**src/rtl/seg595_scan.sv**
```systemverilog
// seg595_scan: scanning driver for an N-digit multiplexed 7-segment display
// behind two chained 74HC595 shift registers. Each digit slot loads one
// {segment, select} word, shifts it out MSB-first on DS/SHCP, pulses STCP,
// then holds the digit lit until the slot period expires.
module seg595_scan #(
  parameter int DIGITS         = 6,
  parameter int SEG_W          = 8,
  parameter int SHCP_DIV       = 2,
  parameter int SCAN_CNT       = 50000,
  parameter int SEG_ACTIVE_LOW = 1,
  parameter int SEL_ACTIVE_LOW = 0
) (
  input  logic                    clk,
  input  logic                    rst,
  input  logic                    en,
  input  logic [DIGITS*SEG_W-1:0] seg_data,
  input  logic [DIGITS-1:0]       blank,
  output logic                    shcp,
  output logic                    stcp,
  output logic                    DS,
  output logic                    OE,
  output logic                    frame_start,
  output logic                    busy,
  output logic [2:0]              state_dbg
);

  localparam int N_BITS = SEG_W + DIGITS;
  localparam int KW     = (DIGITS > 1) ? $clog2(DIGITS) : 1;
  localparam int CW     = $clog2(SCAN_CNT);
  localparam int DW     = (SHCP_DIV > 1) ? $clog2(SHCP_DIV) : 1;
  localparam int BW     = $clog2(N_BITS);

  localparam logic [CW-1:0] CNT_LAST = CW'(SCAN_CNT - 1);
  localparam logic [DW-1:0] DIV_LAST = DW'(SHCP_DIV - 1);
  localparam logic [BW-1:0] BIT_LAST = BW'(N_BITS - 1);
  localparam logic [KW-1:0] K_LAST   = KW'(DIGITS - 1);

  typedef enum logic [2:0] {
    IDLE  = 3'd0,
    LOAD  = 3'd1,
    SHIFT = 3'd2,
    LATCH = 3'd3,
    HOLD  = 3'd4
  } state_t;

  state_t              state;
  logic [KW-1:0]       k;
  logic [KW-1:0]       k_next;
  logic [CW-1:0]       slot_cnt;
  logic [DW-1:0]       div_cnt;
  logic [BW-1:0]       bit_cnt;
  logic [N_BITS-1:0]   shreg;

  logic [SEG_W-1:0]    seg_raw;
  logic [SEG_W-1:0]    seg_out;
  logic [DIGITS-1:0]   sel_raw;
  logic [DIGITS-1:0]   sel_out;
  logic [N_BITS-1:0]   word;

  assign state_dbg = state;

  // Build the word for the current digit: blanking, one-hot select, polarity.
  always_comb begin
    seg_raw = '0;
    sel_raw = '0;
    if (!blank[k]) seg_raw = seg_data[k*SEG_W +: SEG_W];
    sel_raw[k] = 1'b1;
    seg_out = (SEG_ACTIVE_LOW != 0) ? ~seg_raw : seg_raw;
    sel_out = (SEL_ACTIVE_LOW != 0) ? ~sel_raw : sel_raw;
    word    = {seg_out, sel_out};
    k_next  = (k == K_LAST) ? '0 : k + 1'b1;
  end

  // Scan state machine; all 595 outputs and status flags are registered here.
  always_ff @(posedge clk or negedge rst) begin
    if (!rst) begin
      state       <= IDLE;
      k           <= '0;
      slot_cnt    <= '0;
      div_cnt     <= '0;
      bit_cnt     <= '0;
      shreg       <= '0;
      shcp        <= 1'b0;
      stcp        <= 1'b0;
      DS          <= 1'b0;
      OE          <= 1'b1;
      frame_start <= 1'b0;
      busy        <= 1'b0;
    end else begin
      frame_start <= 1'b0;
      // Dropping enable darkens the display at once; the slot still drains.
      if (!en) OE <= 1'b1;
      if (state != IDLE) slot_cnt <= slot_cnt + 1'b1;
      case (state)
        IDLE: begin
          slot_cnt <= '0;
          if (en) begin
            state       <= LOAD;
            busy        <= 1'b1;
            frame_start <= (k == '0);
          end
        end
        LOAD: begin
          // Word is captured here so later input changes cannot disturb it.
          DS      <= word[N_BITS-1];
          shreg   <= {word[N_BITS-2:0], 1'b0};
          shcp    <= 1'b0;
          div_cnt <= '0;
          bit_cnt <= '0;
          state   <= SHIFT;
        end
        SHIFT: begin
          if (div_cnt == DIV_LAST) begin
            div_cnt <= '0;
            if (!shcp) begin
              shcp <= 1'b1;
            end else begin
              shcp <= 1'b0;
              if (bit_cnt == BIT_LAST) begin
                stcp  <= 1'b1;
                DS    <= 1'b0;
                state <= LATCH;
              end else begin
                bit_cnt <= bit_cnt + 1'b1;
                DS      <= shreg[N_BITS-1];
                shreg   <= {shreg[N_BITS-2:0], 1'b0};
              end
            end
          end else begin
            div_cnt <= div_cnt + 1'b1;
          end
        end
        LATCH: begin
          if (div_cnt == DIV_LAST) begin
            div_cnt <= '0;
            stcp    <= 1'b0;
            state   <= HOLD;
            if (en) OE <= 1'b0;
          end else begin
            div_cnt <= div_cnt + 1'b1;
          end
        end
        HOLD: begin
          if (slot_cnt == CNT_LAST) begin
            slot_cnt <= '0;
            k        <= k_next;
            if (en) begin
              state       <= LOAD;
              frame_start <= (k_next == '0);
            end else begin
              state <= IDLE;
              busy  <= 1'b0;
            end
          end
        end
        default: begin
          state <= IDLE;
          busy  <= 1'b0;
        end
      endcase
    end
  end

endmodule

```
**config.mk**
```make
export PLATFORM = asap7
export DESIGN_NAME = seg595_scan
export DESIGN_NICKNAME = d
export VERILOG_FILES = /design/src/rtl/seg595_scan.sv
export SDC_FILE = /design/constraint.sdc
export NUM_CORES = 1
export LEC_CHECK = 0
export ABC_AREA = 1
export BUFFER_PORTS_ARGS = -buffer_cell BUFx2_ASAP7_75t_R
export CAP_MARGIN = 20
export CORE_MARGIN = 1.5
export CORE_UTILIZATION = 52
export CORNER = TC
export DETAILED_ROUTE_END_ITERATION = 16
export GPL_ROUTABILITY_DRIVEN = 0
export GPL_TIMING_DRIVEN = 1
export HOLD_SLACK_MARGIN = 6.0
export PLACE_DENSITY = 0.88
export SLEW_MARGIN = 20
export SYNTH_ARGS = -nofsm -noshare
export SYNTH_HDL_FRONTEND = slang
export SYNTH_SLANG_ARGS = --single-unit
```
**constraint.sdc**
```tcl
# times in ps, capacitances in fF
create_clock -name clk -period 310 [get_ports clk]
set_clock_uncertainty 10 [all_clocks]
set_input_delay 62 -clock clk [delete_from_list [all_inputs] [get_ports clk]]
set_output_delay 62 -clock clk [all_outputs]
set_load 3 [all_outputs]
```
# [Word-level counts from Yosys, hierarchy flattened]
# Cells that the tools add are included.
[op_classes] n_addsub=4 n_lt_le_gt_ge=2 n_eq_ne=15 shifts=1 n_mux=51 bitwise_logic=2 reduce_logical=17
[op_table] op="48-bit by 7-bit variable part select with 8-bit output" count=1
[op_table] op="14-bit 2-to-1 mux" count=3
[op_table] op="16-bit 2-to-1 mux" count=2
[op_table] op="16-bit one-hot mux with 2 select lines" count=1
[op_table] op="14-bit one-hot mux with 2 select lines" count=1
[op_table] op="1-bit 2-to-1 mux" count=23
[op_table] op="3-bit 2-to-1 mux" count=7
[op_table] op="16-bit by 1-bit adder with 16-bit output (second input constant)" count=1
[op_table] op="16-bit equality test (second input constant)" count=1
[op_table] op="2-bit inequality test (second input constant)" count=8
[op_table] op="3-bit one-hot mux with 5 select lines" count=1
[op_table] op="4-bit 2-to-1 mux" count=3
[op_table] op="1-bit one-hot mux with 2 select lines" count=5
[op_table] op="3-bit logical NOT" count=3
[op_table] op="8-bit 2-to-1 mux" count=1
[op_table] op="8-bit NOT" count=1
[op_table] op="4-bit one-hot mux with 2 select lines" count=1
[op_table] op="4-bit AND reduction" count=2
[op_table] op="3-bit by 2-bit equality test with 1-bit output (second input constant)" count=2
[op_table] op="3-bit equality test (second input constant)" count=2
[op_table] op="6-bit AND reduction" count=1
[op_table] op="2-bit nonzero test" count=3
[op_table] op="5-bit AND reduction" count=1
[op_table] op="4-bit by 1-bit adder with 4-bit output (second input constant)" count=1
[op_table] op="16 further kinds" count=17
[totals] regBits=47 inputBits=57

# [Logic depth before layout (Yosys ltp)]
[logic_depth] depth_word=6 mapped_depth=10

# [Worst setup path before layout]
# No wires, ideal clock.
[synth_timing] kind="flip-flop to flip-flop" start="register state[1] (netlist: state_dbg[1])" end="register bit_cnt[2]" t_arrival_ps=268.3 required_ps=275.5 path_slack_ps=7.2 path_stages_with_launch=9 path_cell_list="DFFASRHQNx1 -> INVx3 -> AND3x1 -> BUFx3 -> NAND2x1 -> AOI21x1 -> BUFx6f -> NAND2x1 -> OAI21x1"
[synth_via] elab_chain_cells=3 word_cells_on_any_way=8
[synth_rtl] item="from (decl)" line="46" rtl="state_t state;"
[synth_rtl] item="from (signal assigned)" line="77" rtl="state <= IDLE;"
[synth_rtl] item="from (signal assigned)" line="98" rtl="state <= LOAD;"
[synth_rtl] item="from (signal assigned)" line="110" rtl="state <= SHIFT;"
[synth_rtl] item="3-bit by 2-bit equality test with 1-bit output or 3-bit by 1-bit equality test with 1-bit output (tied branches)" line="94" rtl="case (state)"
[synth_rtl] item="2-bit inequality test (no line) or 2-bit nonzero test (tied branches)"
[synth_rtl] item="4-bit AND reduction (no line)"
[synth_rtl] item="to (signal assigned)" line="124" rtl="bit_cnt <= bit_cnt + 1'b1;"
[synth_rtl] item="to (decl)" line="51" rtl="logic [BW-1:0] bit_cnt;"
# Parallel ways exist; a longest one is shown, timed or not.
# A chain may end at the register's enable or synchronous reset.

# [Worst setup path in the final report]
[layout_timing] start="register state[1] (netlist: state_dbg[1])" end="register slot_cnt[5]"
[layout_via] elab_chain_cells=4 word_cells_on_any_way=6
[layout_rtl] item="3-bit nonzero test" line="93" rtl="if (state != IDLE) slot_cnt <= slot_cnt + 1'b1;"
[layout_rtl] item="16-bit 2-to-1 mux" line="93"
[layout_rtl] item="16-bit 2-to-1 mux" line="144" rtl="if (slot_cnt == CNT_LAST) begin"
[layout_rtl] item="16-bit one-hot mux with 2 select lines *" line="94"
[layout_rtl] item="to (signal assigned)" line="93"
[layout_rtl] item="to (decl)" line="49" rtl="logic [CW-1:0] slot_cnt;"
# Mark *: on every way between the ends. The rest lies on a longest branch, timed or not.

==> flow_summary.ini <==
[outcome]
status = finished clean

[timing]
setup_violations = 0
worst_pin_slew_ps = 91.5
tns_ps = 0
slew_headroom_pct = 71.4
maxSlewViolCount = 0
fmax_mhz = 3390
hold_slack_ps = 12.8
finalCriticalPeriod_ps = 295
hold_viol = 0
finalCritPeriodShare_pct = 95.0
rsz0062_at_grt = false

[route]
wl_m4_microns = 138
drt_iter0_markers = 36
wirelength_m2_microns = 352
ant_nets = 0
wl_microns = 974
first_pass_iters = 4
m3WireLength_microns = 449
drc = 0
vias = 3839
routedWlPerCell_microns = 1.57
via_per_inst = 6.18

[cells_and_area]
num-fill-cells = 525
fin_nets = 604
fin_cells = 621
antennaDiodeCount = 0
areaGrowthSynthToFinish_pct = 18.9
layout-drive-gt1-share_pct = 27.1

[setup_path]
critical_path_class = flop to flop
worstPathMaxFanout = 8
crit_required_ps = 339
timing.rr.start = state_dbg[1]
r2r-end = slot_cnt[5]
endpoint_kind = flop
start_kind = flop
r2r_slack_ps = 15
r2r_cells = 8
worstPathArrival_ps = 323

[floorplan]
core_sq_um = 101
die_y_microns = 13.1
io_pins = 66
die_area_sq_um = 172
rows = 37
start_util_pct = 52.9
die_w_microns = 13.1

[placement]
dp_hpwl_microns = 819
dp.cells = 610
io_buffers = 65

[clock_tree]
clock-root-buffer = BUFx2
cts_sinks = 46
cts_max_level = 2
clk_latency_ps = 56
cts_tree = done
cts-buffers-inserted = 5
clockBufferDepth = 2
clk_pin_slew_ps = 40

[yosys]
yosysWarnings = 1
syn_area_sq_um = 53.3
seq_area_frac_synth_pct = 32.7
syn_inst = 425
synth.distinct_cells = 27
ys_seq_elements = 46
syn_area_per_cell_sq_um = 0.125

[global_route]
grt_pass1_vias = 3666
grt_pass1_wl_microns = 1650
grt-ovfl-total = 0
grt_max_degree = 37
track_usage_pct = 7.00

[hold_path]
worstHoldPathType = input pin to async pin

[power_and_ir_drop]
p_leak_nw = 54.8
power_density_mw_per_mm2 = 3410
vdd_drop_max_mv = 1.43

[flow_run]
maxCapViolations = 0
-- power breakdown --
group / internal [mW] / leakage [nW] / switching [mW]
Sequential: 0.109 / 7.34 / 0.00000000000000000942
Clock: 0.0212 / 0.512 / 0.0544
Combinational: 0.0144 / 47.0 / 0.0174
Total: 0.145 / 54.8 / 0.0718
-- cells in the mapped netlist --
cell type    number  area, sq um
NAND2x1          66         5.77
NOR2x1           65         5.69
OAI21x1          47         5.48
DFFASRHQNx1      46         17.4
INVx1            42         1.84
AO21x1           28         2.45
AOI21x1          20         2.33
OA21x2           19         1.94
NAND3x1          16         2.57
BUFx2            14         1.02
AND2x2           13         1.14
AND3x1           11        0.962
NAND2x2           6        0.875
XOR2x2            6        0.962
OR3x1             5        0.437
NOR3x1            4        0.642
BUFx3             3        0.262
BUFx6f            3        0.437
INVx2             2        0.117
OR4x1             2        0.204
AND4x1            1        0.102
AOI211x1          1        0.175
INVx3             1       0.0729
INVx8             1        0.146
NOR2x2            1        0.146
OR2x2             1       0.0875
TIEHIx1           1       0.0437
-- worst max-delay path, cell delays in order (launching register included) --
cell and delay [ps]:
DFFASRHQNx1 76, BUFx3 32, NAND2x2 30, NOR2x1 22
BUFx3 26, NOR2x1 19, NAND2x1 17, XOR2x2 30
NOR2x1 11
-- per-stage QoR --
step / setup WS, ps / cell area (sq um) / utilization, % / power, mW
final: 15.4 / 63.4 / 62.9 / 0.216
after global routing: 6.50 / 63.4 / 62.9 / 0.225
after CTS: 6.90 / 63.1 / 62.6 / 0.218
after detailed placement: 13.3 / 62.5 / 62.0 / 0.145
after global placement: 18.4 / 62.5 / 62.0 / 0.145
after floorplan: 7.16 / 55.3 / - / 0.127
-- how the worst max path moves through the flow --
stage / from / to / cells after the start
detailed placement: slot_cnt[0] / slot_cnt[11] / 7
global placement: slot_cnt[0] / slot_cnt[12] / 7
finish: state_dbg[1] / slot_cnt[5] / 8
global route: k[0] / shreg[12] / 6
CTS: slot_cnt[0] / slot_cnt[13] / 7
floorplan: state_dbg[1] / bit_cnt[2] / 8
-- registers in the layout, indices dropped and copies added (netlist names) --
name         cells
state_dbg        3
k                3
div_cnt          1
shreg           13
stcp             1
busy             1
bit_cnt          4
frame_start      1
DS               1
shcp             1
slot_cnt        16
OE               1
-- kinds of logic after synthesis --
logic type | count (synthesis) | share of synthesized area (%)
AND/OR/NAND/NOR | 191 | 34.9
AO/OA/AOI/OAI | 115 | 23.2
buffers and inverters | 66 | 7.30
flip-flops | 46 | 32.7
XOR/XNOR | 6 | 1.80
other | 1 | 0.0820
-- routing by layer --
layer  share of wire, %  track usage, %
M2                   36            15.6
M3                   46            13.0
M4                   14            3.42
M5                  3.5            2.34
M6                    0               0
M7                    0               0
-- timing repair --
| item | in CTS | in global routing |
|---|---|---|
| hold buffers | 1 | 0 |
| resized for setup | 0 | 1 |
| setup buffers | 0 | 3 |
| hold endpoints to repair | 18 | 0 |
| setup endpoints to repair | 0 | 4 |
-- cell type report --
type	count	area, sq um	area share (%)
tie	46	2.01	3.17
timing repair buffer	90	7.14	11.3
multi-input combinational	312	32.0	50.4
sequential	46	17.4	27.5
inverter	46	2.19	3.45
tap	74	2.16	3.40
clock inverter	1	0.0875	0.138
clock buffer	6	0.437	0.690
-- cell usage in the layout, fill, tap and decap left out, drive strengths merged --
| cell type | count |
|---|---|
| BUF | 96 |
| NAND2 | 72 |
| NOR2 | 66 |
| OAI21 | 47 |
| INV | 47 |
| DFFASRHQN | 46 |
| TIEHI | 46 |
| AO21 | 28 |
| AOI21 | 20 |
| OA21 | 19 |
| NAND3 | 16 |
| AND2 | 13 |
| AND3 | 11 |
| XOR2 | 6 |
| OR3 | 5 |
| NOR3 | 4 |
| OR4 | 2 |
| AND4 | 1 |
| OR2 | 1 |
| AOI211 | 1 |
(Power assumes the default switching activity.)
